## src/rtl/hit_address_readout_pkg.sv

```systemverilog
// Shared definitions for the hit-map bitmap: RAM geometry, reader FSM states
// and the {row, column} split of a hit address used by both writer and reader.
package hit_address_readout_pkg;

  localparam int WORDLENGTH     = 16;
  localparam int MEMNROWS       = 16;
  localparam int ROWINDEXBITS   = 4;
  localparam int COLINDEXBITS   = 4;
  localparam int READ_LATENCY   = 1;
  localparam int HITADDRESSBITS = ROWINDEXBITS + COLINDEXBITS;
  localparam int HITCOUNTBITS   = HITADDRESSBITS + 1;

  typedef enum logic [2:0] {
    IDLE  = 3'd0,
    ISSUE = 3'd1,
    WAIT  = 3'd2,
    SCAN  = 3'd3,
    DONE  = 3'd4
  } stateT;

  typedef struct packed {
    logic [ROWINDEXBITS-1:0] row;
    logic [COLINDEXBITS-1:0] column;
  } hitAddressT;

  function automatic hitAddressT makeHitAddress(input logic [ROWINDEXBITS-1:0] row,
                                                input logic [COLINDEXBITS-1:0] column);
    hitAddressT address;
    address.row    = row;
    address.column = column;
    return address;
  endfunction

endpackage

```

## src/rtl/hit_address_readout_lowest_set_bit_encoder.sv

```systemverilog
// Combinational priority encoder: index of the lowest set bit plus an any-set flag.
module lowest_set_bit_encoder #(
  parameter int WIDTH     = 16,
  parameter int INDEXBITS = 4
) (
  input  logic [WIDTH-1:0]     bits,
  output logic [INDEXBITS-1:0] index,
  output logic                 anySet
);

  // Walking from the top down lets the lowest set bit win the last assignment.
  always_comb begin
    index  = '0;
    anySet = 1'b0;
    for (int i = WIDTH - 1; i >= 0; i--) begin
      if (bits[i]) begin
        index  = INDEXBITS'(i);
        anySet = 1'b1;
      end
    end
  end

endmodule

```

## src/rtl/hit_address_readout.sv

```systemverilog
// Scans the hit bitmap row by row and streams the {row, bit} address of every
// set bit, lowest address first, optionally zeroing each row after it is read.
module hit_address_readout
  import hit_address_readout_pkg::*;
(
  input  logic                      clock,
  input  logic                      resetN,
  input  logic                      start,
  input  logic                      abort,
  input  logic                      clearAfterRead,
  output logic                      busy,
  output logic                      done,
  output logic [ROWINDEXBITS-1:0]   memAddress,
  input  logic [WORDLENGTH-1:0]     memData,
  output logic                      memWriteEnable,
  output logic [WORDLENGTH-1:0]     memWriteData,
  output logic [HITADDRESSBITS-1:0] outAddress,
  output logic                      outValid,
  input  logic                      outReady,
  output logic [HITCOUNTBITS-1:0]   hitCount,
  output logic [2:0]                debugState
);

  localparam int WAITBITS = (READ_LATENCY > 1) ? $clog2(READ_LATENCY) : 1;

  stateT                   state;
  logic [ROWINDEXBITS-1:0] row;
  logic [WORDLENGTH-1:0]   rowBits;
  logic                    rowHadHit;
  logic                    clearLatched;
  logic [WAITBITS-1:0]     waitCount;
  hitAddressT              outHit;
  logic                    writeBack;

  logic [WORDLENGTH-1:0]   nextRowBits;
  logic [WORDLENGTH-1:0]   clearMask;
  logic [COLINDEXBITS-1:0] nextIndex;
  logic                    nextAny;
  logic                    accept;
  logic                    lastWait;

  // Stream handshake: outAddress transfers on a rising clock edge where outValid
  // and outReady are both high; while outValid is high and outReady low, outAddress holds.
  always_comb begin
    clearMask   = WORDLENGTH'(1) << outHit.column;
    accept      = outValid && outReady;
    lastWait    = (state == WAIT) && (waitCount == '0);
    nextRowBits = rowBits;
    if (lastWait) begin
      nextRowBits = memData;
    end else if (state == SCAN && accept) begin
      nextRowBits = rowBits & ~clearMask;
    end
  end

  lowest_set_bit_encoder #(
    .WIDTH    (WORDLENGTH),
    .INDEXBITS(COLINDEXBITS)
  ) u_encoder (
    .bits  (nextRowBits),
    .index (nextIndex),
    .anySet(nextAny)
  );

  always_ff @(posedge clock or negedge resetN) begin
    if (!resetN) begin
      state        <= IDLE;
      row          <= '0;
      rowBits      <= '0;
      rowHadHit    <= 1'b0;
      clearLatched <= 1'b0;
      waitCount    <= '0;
      outHit       <= '0;
      outValid     <= 1'b0;
      writeBack    <= 1'b0;
      busy         <= 1'b0;
      done         <= 1'b0;
      hitCount     <= '0;
    end else begin
      done      <= 1'b0;
      writeBack <= 1'b0;
      if (abort && state != IDLE) begin
        state    <= IDLE;
        busy     <= 1'b0;
        outValid <= 1'b0;
      end else begin
        case (state)
          IDLE: begin
            if (start && !abort) begin
              row          <= '0;
              hitCount     <= '0;
              clearLatched <= clearAfterRead;
              busy         <= 1'b1;
              state        <= ISSUE;
            end
          end
          ISSUE: begin
            waitCount <= WAITBITS'(READ_LATENCY - 1);
            state     <= WAIT;
          end
          WAIT: begin
            if (lastWait) begin
              rowBits   <= nextRowBits;
              rowHadHit <= nextAny;
              outValid  <= nextAny;
              outHit    <= makeHitAddress(row, nextIndex);
              state     <= SCAN;
            end else begin
              waitCount <= waitCount - WAITBITS'(1);
            end
          end
          SCAN: begin
            if (rowBits == '0) begin
              if (row == ROWINDEXBITS'(MEMNROWS - 1)) begin
                done  <= 1'b1;
                state <= DONE;
              end else begin
                row   <= row + ROWINDEXBITS'(1);
                state <= ISSUE;
              end
            end else if (accept) begin
              // The empty-row cycle that follows the last accept carries the write-back.
              rowBits   <= nextRowBits;
              hitCount  <= hitCount + HITCOUNTBITS'(1);
              outValid  <= nextAny;
              outHit    <= makeHitAddress(row, nextIndex);
              writeBack <= !nextAny && clearLatched && rowHadHit;
            end
          end
          DONE: begin
            busy  <= 1'b0;
            state <= IDLE;
          end
          default: begin
            busy     <= 1'b0;
            outValid <= 1'b0;
            state    <= IDLE;
          end
        endcase
      end
    end
  end

  // An abort arriving in the write-back cycle must not zero the row.
  assign memWriteEnable = writeBack && !abort;
  assign memWriteData   = '0;
  assign memAddress     = row;
  assign outAddress     = outHit;
  assign debugState     = state;

endmodule

```

## config.mk

```make
export PLATFORM = ihp-sg13g2
export DESIGN_NAME = hit_address_readout
export DESIGN_NICKNAME = d
export VERILOG_FILES = /design/src/rtl/hit_address_readout_pkg.sv /design/src/rtl/hit_address_readout_lowest_set_bit_encoder.sv /design/src/rtl/hit_address_readout.sv
export SDC_FILE = /design/constraint.sdc
export NUM_CORES = 1
export LEC_CHECK = 0
export BUFFER_PORTS_ARGS = -buffer_cell sg13g2_buf_4
export CAP_MARGIN = 20
export CORE_UTILIZATION = 25
export CTS_CLUSTER_DIAMETER = 200
export DETAILED_ROUTE_END_ITERATION = 8
export PLACE_DENSITY = 0.41
export SKIP_CTS_REPAIR_TIMING = 1
export SLEW_MARGIN = 20
export SYNTH_ARGS = -nofsm -noshare
export SYNTH_HDL_FRONTEND = slang
export SYNTH_HIERARCHICAL = 1
export SYNTH_SLANG_ARGS = --single-unit
```

## constraint.sdc

```tcl
create_clock -name clock -period 2.2 [get_ports clock]
set_input_delay 0.11 -clock clock [delete_from_list [all_inputs] [get_ports clock]]
set_output_delay 0.11 -clock clock [all_outputs]
set_load 0.02 [all_outputs]
```

==> results by group, run 1 <==
Worst setup path
  – Class of the most critical setup path: reg -> reg
  – Worst R2R Path Depth: 11
  – Worst Setup End Kind: flop
  – Worst Path Arrival: between 1500 and 2000 ps
  – Required @ worst endpoint: 2260 ps
  – R2R Setup Slk: approximately 280 ps
  – Worst Path Max Fanout: 5
  – Startpoint Class: flop
  – Crit Reg-Reg Endpoint: outValid
  – Reg-to-Reg Start: debugState[0]

Power
  – Pleak: roughly 950 nW
  – Pwr/cell area: 352 nW/um2
  – Peak supply drop: 2.59 mV

Clock network
  – CTS Buf Count: 9
  – H-Tree Depth: 3
  – Clock Sinks: 47
  – Root Driver: buf_8
  – Clock latency on the worst-skew pair: roughly 180 ps
  – CTS Buffer Depth: 2
  – Reg clk slew, reported paths: 30 ps
  – TritonCTS clock tree: built

Floorplan
  – Num tapcells: 0
  – Die area: 33100 um2
  – # rows: 38
  – Die H: 182 um
  – Core ar.: 21000 um2
  – Io pins: 66
  – Die W: 182 um
  – Initial Util: around 26%

Layout
  – Most frequent cells in the layout: 49 x buf_4, 47 x dfrbpq_1, 32 x nand2_1
  – Most common cell after layout, fill and taps aside: buf_4
  – Area grow syn2layout: 16.8%
  – Fillers: between 1000 and 1500
  – Antenna fix cells: 0
  – FF+latch area: approximately 2300 um2
  – Layout Nets: ~450
  – Area of the multi-input gates: 2650 um2
  – Final core occ: between 20 and 30%
  – Share of cells above drive strength 1: 16.6%

Hold path
  – Worst hold path endpoint: rowBits[10]
  – Hold Startpoint: memData[10]
  – Worst hold stages: 3
  – Hold Path Class: in -> reg

Routing
  – Via count: 2691
  – DRT Pass-1 Iters: 4
  – Wl on Metal2: 6680 um
  – Antenna-violating nets left: 0
  – Metal3 wire len: 6150 um
  – WL Metal4: 175 um
  – Vias/cell: approximately 6.3
  – DR DRC count: 0
  – Routed Wire Length: 13000 um
  – Initial DRC count: 127
  – WL per Instance: between 30 and 40 um

Yosys
  – Gate Count Post-Synth: 359
  – Ys Warns: 4
  – Largest family of logic cells by synthesized area: simple AND/OR/NAND/NOR gates
  – #FFs+latches synth: 47
  – Post-synthesis compound-gate area fraction: 14.4%
  – Cell variety after synth: 34
  – Synthesized area: 5390 um2
  – Xor/xnor share of the synthesized area: 0.269%
  – Multiplexer share of the synthesized area: under 10%
  – Simple-Gate Fraction of Synth Area: 30.5%
  – Syn_area_per_cell: 15.0 um2
  – Sequential area share after synthesis: 42.7%

Timing
  – Achievable Freq: about 0.52 GHz
  – Rel. slew slack: about four fifths
  – Least-Margin Pin Slew: 499 ps
  – Tcrit/Tclk final: slightly below 90%
  – Max-fanout violation count: 0
  – Post-route minimum period: 1920 ps
  – Final Hold Fails: 0
  – Max Slew Vio Count: 0
  – Final setup TNS: 0 ps
  – Final Skew: between 3 and 4 ps
  – Setup Viol. Count Final: 0
  – RSZ-0062 raised after global routing: false

Placed design
  – I/O Buffers: 49
  – Placer Congestion: 0.494
  – HPWL Detailed: 10300 um

GRT
  – Total gr overflow: 0
  – Vias in the first global route: 2796
  – First-pass GRT wire length: 19800 um
  – Initial antenna violation count: 0
  – Total track usage: 5.37%
  – Pin count of the biggest net entering global routing: 9

Status
  – Status: completed

Run
  – Max Cap Viol: 0
==> layer usage <==
layer / vias up / track usage [%] / share of wire, %
Metal1: 1394 / - / -
Metal2: 1251 / 13.0 / 51
Metal3: 46 / 8.89 / 47
Metal4: 0 / 0 / 1.3
Metal5: - / 0 / 0
==> sequential cells by signal, summed over array words and instances (netlist names) <==
register,count
clearLatched,1
debugState,3
rowHadHit,1
rowBits,16
busy,1
hitCount,9
done,1
memAddress,4
writeBack,1
outValid,1
outAddress,8
waitCount,1
==> cells in the mapped netlist <==
cell,number,area (um2)
buf_1,23,167
dfrbpq_1,47,2300
buf_2,4,36.3
inv_1,15,81.6
a22oi_1,4,43.4
nor4_1,8,87.1
a221oi_1,2,29.0
and3_1,5,63.5
buf_4,3,43.5
nor2_2,5,54.4
a21oi_2,1,14.5
a21oi_1,28,254
nor2_1,18,131
nand2_2,1,10.9
tielo,1,7.26
nand3_1,23,209
or2_1,2,18.1
nand3b_1,14,178
inv_2,1,7.26
nand2_1,32,232
nor2b_2,2,25.4
nor4_2,2,43.5
or3_1,1,12.7
buf_16,2,90.7
nor2b_1,12,109
a21o_1,18,229
nand2b_1,22,200
nand4_1,5,54.4
and2_1,12,109
and4_1,3,43.5
xnor2_1,1,14.5
o21ai_1,23,209
nor3_1,7,63.5
mux2_1,12,218
==> power breakdown <==
group          internal (mW)  switching [mW]
registers               1.20          0.0387
logic                  0.193           0.261
clock network          0.302           0.225
total                   1.69           0.524
==> how the worst max path moves through the flow <==
stage,startpoint,cells after the start,endpoint
2_1_floorplan,debugState[0],13,outValid
5_1_grt,outValid,11,outValid
4_1_cts,debugState[0],11,outValid
3_5_place_dp,debugState[0],11,outValid
3_3_place_gp,debugState[0],11,outValid
6_report,debugState[0],11,outValid
==> cells by family after synthesis <==
kind of cell / Yosys count
XOR/XNOR: 1
multiplexers: 12
flip-flops: 47
other: 1
AND/OR/NAND/NOR: 174
buffers and inverters: 48
AO/OA/AOI/OAI: 76
==> layout make-up <==
type | instances | area share (%)
Clock buffer | 9 | 3.37
Sequential cell | 47 | 36.6
Tie cell | 16 | 1.84
Timing Repair Buffer | 77 | 14.6
Multi-Input combinational cell | 263 | 42.2
Clock inverter | 1 | 0.0865
Inverter | 16 | 1.41
==> critical path, cell delays in order, from the launching register on <==
cell      delay, ps
dfrbpq_1        210
nor2b_1         140
nand3_1         210
nor3_1          300
a21oi_1         150
a21o_1          180
nor4_2          180
nand2_1         100
or2_1           140
inv_1            50
nor4_1           40
mux2_1          120
==> metrics by stage <==
step	power [mW]	hold slack [ps]	instance area [um2]	setup slack (ps)	std cells
after floorplan	1.55	207	5500	443	374
after global placement	1.71	283	6080	330	419
after detailed placement	1.70	282	6080	289	419
after CTS	2.24	117	6300	275	429
after global routing	2.33	113	6300	71.7	429
final	2.22	130	6300	278	429
No activity file was read; power rests on OpenSTA's default activity.
==> run 2: changes to the inputs <==
--- a/config.mk
+++ b/config.mk
@@ -10,6 +10,7 @@
 export CORE_UTILIZATION = 25
 export CTS_CLUSTER_DIAMETER = 200
 export DETAILED_ROUTE_END_ITERATION = 8
+export GPL_TIMING_DRIVEN = 0
 export PLACE_DENSITY = 0.41
 export SKIP_CTS_REPAIR_TIMING = 1
 export SLEW_MARGIN = 20
==> run 2 against run 1 <==
Total power grew 3.0%; clock skew up 1.2 ps; non-clock buffer count is 26 higher; first-iteration DRC count is 16% higher; clock power up 2%; sequential share of layout area decreased by 1.9 points; core utilization rose by 1.6 points; die area stayed put; setup slack lost 95 ps; critical endpoint unchanged.
==> results by group, run 2 (synthesized netlist as in run 1, its figures left out) <==
Routing
  – Vias/cell: 6.17 (-1.6%)
  – DR DRC count: 0 (unchanged)
  – Antenna-violating nets left: 0 (unchanged)
  – WL per Instance: 30.4 um (+0.34%)
  – Initial DRC count: 147 (+16%)
  – Via count: 2808 (+4.3%)
  – DRT Pass-1 Iters: 4 (unchanged)
  – Routed Wire Length: 13800 um (+6.4%)

Worst setup path
  – Worst Setup End Kind: flop
  – Required @ worst endpoint: 2260 ps (about the same)
  – Class of the most critical setup path: reg -> reg
  – Crit. Startpoint: debugState[2]
  – Slowest stage delay, CP: 210 ps (-90 ps)
  – Worst Path Max Fanout: 8 (+3)
  – Reg-to-Reg Start: debugState[2]
  – WP buf/inv: 6 (+5)
  – R2R Setup Slk: 180 ps (-100 ps)
  – Crit Reg-Reg Endpoint: outValid
  – Worst Path Arrival: 2080 ps (+100 ps)
  – Worst-path cell chain: buf_16 > buf_2 > nor2_2 > nand2_2 > buf_4 > buf_1 > buf_2 > nand2_1 > a21oi_1 > a21o_2 > nor4_2 > nand2_1 > or2_1 > inv_1 > nor4_1 > mux2_1
  – CP delay by family, top: simple AND/OR/NAND/NOR gates
  – Startpoint Class: flop
  – Worst R2R Path Depth: 16 (+5)
  – Worst path depth: 16 (+5)
  – Worst Setup EP: outValid
  – Critical path's slowest cell: dfrbpq_1

GRT
  – Vias in the first global route: 2952 (+5.6%)
  – First-pass GRT wire length: 21000 um (+6.3%)
  – Metal4 Usage GRT: 0% (unchanged)
  – Gr busiest metal: Metal2
  – Total gr overflow: 0 (unchanged)
  – Grt Metal2 use: 13.9% (+0.91 points)
  – Metal3 Use GR: 9.63% (+0.74 points)
  – Pin count of the biggest net entering global routing: 9 (unchanged)
  – Total track usage: 5.78% (+0.41 points)
  – Initial antenna violation count: 0 (unchanged)

Layout
  – Max FFs per register: 16 (unchanged)
  – Antenna fix cells: 0 (unchanged)
  – Most frequent cells in the layout: 54 x buf_4, 46 x dfrbpq_1, 39 x buf_1
  – Largest Register: rowBits
  – Area grow syn2layout: 23.2%
  – Most common cell after layout, fill and taps aside: buf_4
  – Layout Nets: 478 (+5.8%)
  – Share of cells above drive strength 1: 20.4% (+3.9 points)
  – Layout Cells excl Fill: 455 (+6.1%)
  – Post-route cell area: 6640 um2 (+5.4%)

Floorplan
  – Io pins: 66 (unchanged)
  – Die W: 182 um (unchanged)
  – Die area: 33100 um2 (unchanged)
  – Die H: 182 um (unchanged)
  – Initial Util: 25.6% (unchanged)
  – # rows: 38 (unchanged)
  – Core ar.: 21000 um2 (unchanged)
  – Num tapcells: 0 (unchanged)

Power
  – Peak supply drop: 8.93 mV (+240%)
  – Pwr/cell area: 344 nW/um2 (-2.4%)
  – Total power draw: 2.28 mW (+3.0%)
  – Pleak: 929 nW (-2.1%)

Timing
  – Least-Margin Pin Slew: 462 ps (-37.6 ps)
  – Final Hold Fails: 0 (unchanged)
  – Final setup TNS: 0 ps (unchanged)
  – Achievable Freq: 0.496 GHz (-4.7%)
  – Setup Viol. Count Final: 0 (unchanged)
  – Rel. slew slack: 81.6% (+1.5 points)
  – Final Skew: 4.61 ps (+1.22 ps)
  – Post-route minimum period: 2020 ps (+95.4 ps)
  – Tcrit/Tclk final: 91.7% (+4.3 points)
  – PnR worst setup slack: 182 ps (-95.4 ps)
  – Max-fanout violation count: 0 (unchanged)
  – Max Slew Vio Count: 0 (unchanged)

Clock network
  – TritonCTS clock tree: built
  – Clock latency on the worst-skew pair: 180 ps (about the same)
  – Reg clk slew, reported paths: 30 ps (about the same)
  – Clock Sinks: 47 (unchanged)
  – H-Tree Depth: 3 (unchanged)
  – Root Driver: buf_8
  – CTS Buf Count: 9 (unchanged)
  – CTS Buffer Depth: 2 (unchanged)

Hold path
  – Hold Path Class: in -> reg

Placed design
  – Placer Congestion: 0.491 (-0.61%)
  – DP Cell Count: 442 (+5.5%)
  – Placed cell area: 6340 um2 (+4.3%)
  – HPWL Detailed: 10900 um (+5.7%)
  – I/O Buffers: 48 (-2.0%)
  – Dpl ws: -127 ps (-416 ps)

Status
  – Status: completed

Run
  – Max Cap Viol: 0 (unchanged)
-- run 2: final cells by class --
type                            instances  area [um2]
Inverter                               16        88.9
Multi-Input combinational cell        263        2680
Buffer                                 32         343
Tie cell                               16         116
Clock buffer                            9         212
Timing Repair Buffer                   71         887
Clock inverter                          1        5.44
Sequential cell                        47        2300
Fill cell                            1440       14400
-- run 2: worst min-delay path, delay by kind of cell --
family	cells	cell delay [ps]
simple gates	2	100
buf+inv	1	60
-- run 2: metal layers --
layer,part of all wire [%],up-vias,wire (um)
Metal1,-,1445,-
Metal2,51,1301,7010
Metal3,47,62,6490
Metal4,2.5,0,341
Metal5,0,-,0
-- run 2: per-stage QoR --
stage | util (%) | hold slack [ps]
finish | 31.6 | 133
global route | 31.6 | 118
floorplan | - | 207
global placement | 29.5 | 285
detailed placement | 30.2 | 284
CTS | 31.2 | 123
-- run 2: report_power, final --
| part | switching (mW) | internal, mW | total [mW] |
|---|---|---|---|
| Combinational | 0.279 | 0.228 | 0.507 |
| Sequential | 0.0384 | 1.20 | 1.23 |
| Clock | 0.237 | 0.303 | 0.541 |
-- run 2: how the worst min path moves through the flow --
stage	from	to	slack [ps]	cells after the start
after global placement	rowHadHit	writeBack	280	1
final	memData[6]	rowBits[6]	130	3
after CTS	memData[5]	rowBits[5]	120	3
after floorplan	resetN	busy	210	0
after detailed placement	rowHadHit	writeBack	280	1
after global routing	memData[7]	rowBits[7]	120	3
==> run 3: changes to the inputs <==
==> constraint.sdc (replaced) <==
create_clock -name clock -period 2.5 [get_ports clock]
set_input_delay 0.125 -clock clock [delete_from_list [all_inputs] [get_ports clock]]
set_output_delay 0.125 -clock clock [all_outputs]
set_load 0.02 [all_outputs]
==> run 3 against run 2 <==
Total power is 13% lower; clock-buffer cell count stayed put; die area unchanged; largest power group unchanged; highest routed layer unchanged.
==> results by group, run 3 (synthesized netlist as in run 1, its figures left out) <==
Status
  – Status: completed

Placed design
  – Placer Congestion: 0.491 (unchanged)
  – HPWL Detailed: 10900 um (unchanged)
  – Placed cell area: 6340 um2 (unchanged)
  – I/O Buffers: 48 (unchanged)
  – Dpl ws: 173 ps (+300 ps)

GRT
  – Total gr overflow: 0 (unchanged)
  – Vias in the first global route: 2952 (unchanged)
  – First-pass GRT wire length: 21000 um (unchanged)
  – Initial antenna violation count: 0 (unchanged)
  – Total track usage: 5.78% (unchanged)
  – Pin count of the biggest net entering global routing: 9 (unchanged)

Timing
  – PnR worst setup slack: 233 ps (+50.7 ps)
  – RSZ-0062 raised after global routing: false
  – WHS: 150 ps (+16.5 ps)
  – Final Hold Fails: 0 (unchanged)
  – Final Skew: 4.00 ps (-0.616 ps)
  – Least-Margin Pin Slew: 466 ps (+4.06 ps)
  – Setup Viol. Count Final: 0 (unchanged)
  – Tcrit/Tclk final: 90.7% (-1.0 points)
  – Max Slew Vio Count: 0 (unchanged)
  – Achievable Freq: 0.441 GHz (-11%)
  – Final setup TNS: 0 ps (unchanged)
  – Rel. slew slack: 81.4% (-0.16 points)
  – Max-fanout violation count: 0 (unchanged)
  – Post-route minimum period: 2270 ps (+249 ps)

Routing
  – DR DRC count: 0 (unchanged)
  – Vias/cell: 6.09 (-1.4%)
  – Initial DRC count: 130 (-12%)
  – Antenna-violating nets left: 0 (unchanged)
  – DRT Pass-1 Iters: 4 (unchanged)
  – WL per Instance: 30.6 um (+0.63%)
  – Via count: 2751 (-2.0%)
  – Routed Wire Length: 13800 um (about the same)

Worst setup path
  – Worst-path cell chain: buf_16 > buf_1 > nor2_2 > nand2_2 > buf_1 > buf_1 > buf_1 > nand2_1 > a21oi_1 > a21o_1 > nor4_2 > nand2_1 > or2_1 > inv_1 > nor4_1 > mux2_1
  – R2R Setup Slk: 230 ps (+50 ps)
  – Required @ worst endpoint: 2560 ps (+300 ps)
  – Critical path's slowest cell: dfrbpq_1
  – Reg-to-Reg Start: debugState[0]
  – Worst Path Max Fanout: 8 (unchanged)
  – Crit Reg-Reg Endpoint: outValid
  – Worst Setup EP: outValid
  – Startpoint Class: flop
  – Class of the most critical setup path: reg -> reg
  – WP buf/inv: 6 (unchanged)
  – CP delay by family, top: buffers and inverters
  – Crit. Startpoint: debugState[0]
  – Worst Setup End Kind: flop
  – Slowest stage delay, CP: 210 ps (about the same)
  – Worst path depth: 16 (unchanged)
  – Most used cell, CP: buf_1
  – Worst Path Arrival: 2330 ps (+250 ps)
  – Worst R2R Path Depth: 16 (unchanged)

Clock network
  – H-Tree Depth: 3 (unchanged)
  – Clock Sinks: 47 (unchanged)
  – Reg clk slew, reported paths: 30 ps (about the same)
  – CTS Buffer Depth: 2 (unchanged)
  – CTS Buf Count: 9 (unchanged)
  – TritonCTS clock tree: built
  – Clock latency on the worst-skew pair: 180 ps (about the same)
  – Root Driver: buf_8

Floorplan
  – Die area: 33100 um2 (unchanged)
  – Die W: 182 um (unchanged)
  – Io pins: 66 (unchanged)
  – Initial Util: 25.6% (unchanged)
  – Num tapcells: 0 (unchanged)
  – Die H: 182 um (unchanged)
  – Core ar.: 21000 um2 (unchanged)
  – # rows: 38 (unchanged)

Power
  – Pwr/cell area: 304 nW/um2 (-12%)
  – Pleak: 932 nW (+0.37%)
  – Total power draw: 1.99 mW (-13%)
  – Peak supply drop: 7.83 mV (-12%)

Layout
  – Layout Nets: 475 (-0.63%)
  – Fillers: 1443 (+0.21%)
  – Most frequent cells in the layout: 51 x buf_4, 47 x dfrbpq_1, 42 x buf_1
  – Antenna fix cells: 0 (unchanged)
  – Most common cell after layout, fill and taps aside: buf_4
  – Largest Register: rowBits
  – Share of cells above drive strength 1: 17.7% (-2.7 points)
  – Max FFs per register: 16 (unchanged)
  – Post-route cell area: 6570 um2 (-1.1%)
  – Area grow syn2layout: 21.8%

Hold path
  – Hold Path Class: in -> reg
  – Worst hold stages: 3 (unchanged)

Run
  – Max Cap Viol: 0 (unchanged)
==> run 3: changes by cell type in the layout (fill, tap and decap cells not counted), sizes merged <==
| cell | previous run | this run |
|---|---|---|
| buf | 112 | 109 |
==> run 3: per-layer routing <==
metal / vias to the layer above / part of all wire (%) / global-route usage, % / routed length, um
Metal4: 0 / 0.90 / 0 / 125
Metal1: 1438 / - / - / -
Metal2: 1285 / 53 / 13.9 / 7270
Metal3: 28 / 47 / 9.63 / 6430
Metal5: - / 0 / 0 / 0
==> run 3: worst min path at each step <==
stage,startpoint,endpoint,slack [ps]
2_1_floorplan,resetN,busy,220
3_3_place_gp,rowHadHit,writeBack,280
3_5_place_dp,rowHadHit,writeBack,280
4_1_cts,memData[5],rowBits[5],140
6_report,memData[6],rowBits[6],150
5_1_grt,memData[7],rowBits[7],130
==> run 3: cell type report <==
class / count / area, um2 / area share [%]
multi-input combinational: 263 / 2660 / 40.5
buffer: 32 / 337 / 5.14
clock inverter: 1 / 5.44 / 0.0829
timing repair buffer: 68 / 844 / 12.8
inverter: 16 / 88.9 / 1.35
sequential: 47 / 2300 / 35.1
tie: 16 / 116 / 1.77
clock buffer: 9 / 212 / 3.23
==> run 3: worst register-to-register path: cells and delay by family (launching register included) <==
kind / cells / stage delay [ps]
buffers and inverters: 6 / 810
AO/OA/AOI/OAI: 2 / 230
AND/OR/NAND/NOR: 7 / 790
flip-flops: 1 / 210
multiplexers: 1 / 120
==> run 3: per-stage QoR <==
| step | instances | utilization [%] |
|---|---|---|
| 4_1_cts | 452 | 31.2 |
| 3_5_place_dp | 442 | 30.2 |
| 2_1_floorplan | 374 | - |
| 3_3_place_gp | 422 | 29.5 |
| 6_report | 452 | 31.2 |
| 5_1_grt | 452 | 31.2 |
==> run 3: power by group <==
part | internal (mW) | switching [mW]
combinational | 0.191 | 0.243
sequential | 1.05 | 0.0340
clock | 0.266 | 0.208
total | 1.51 | 0.485
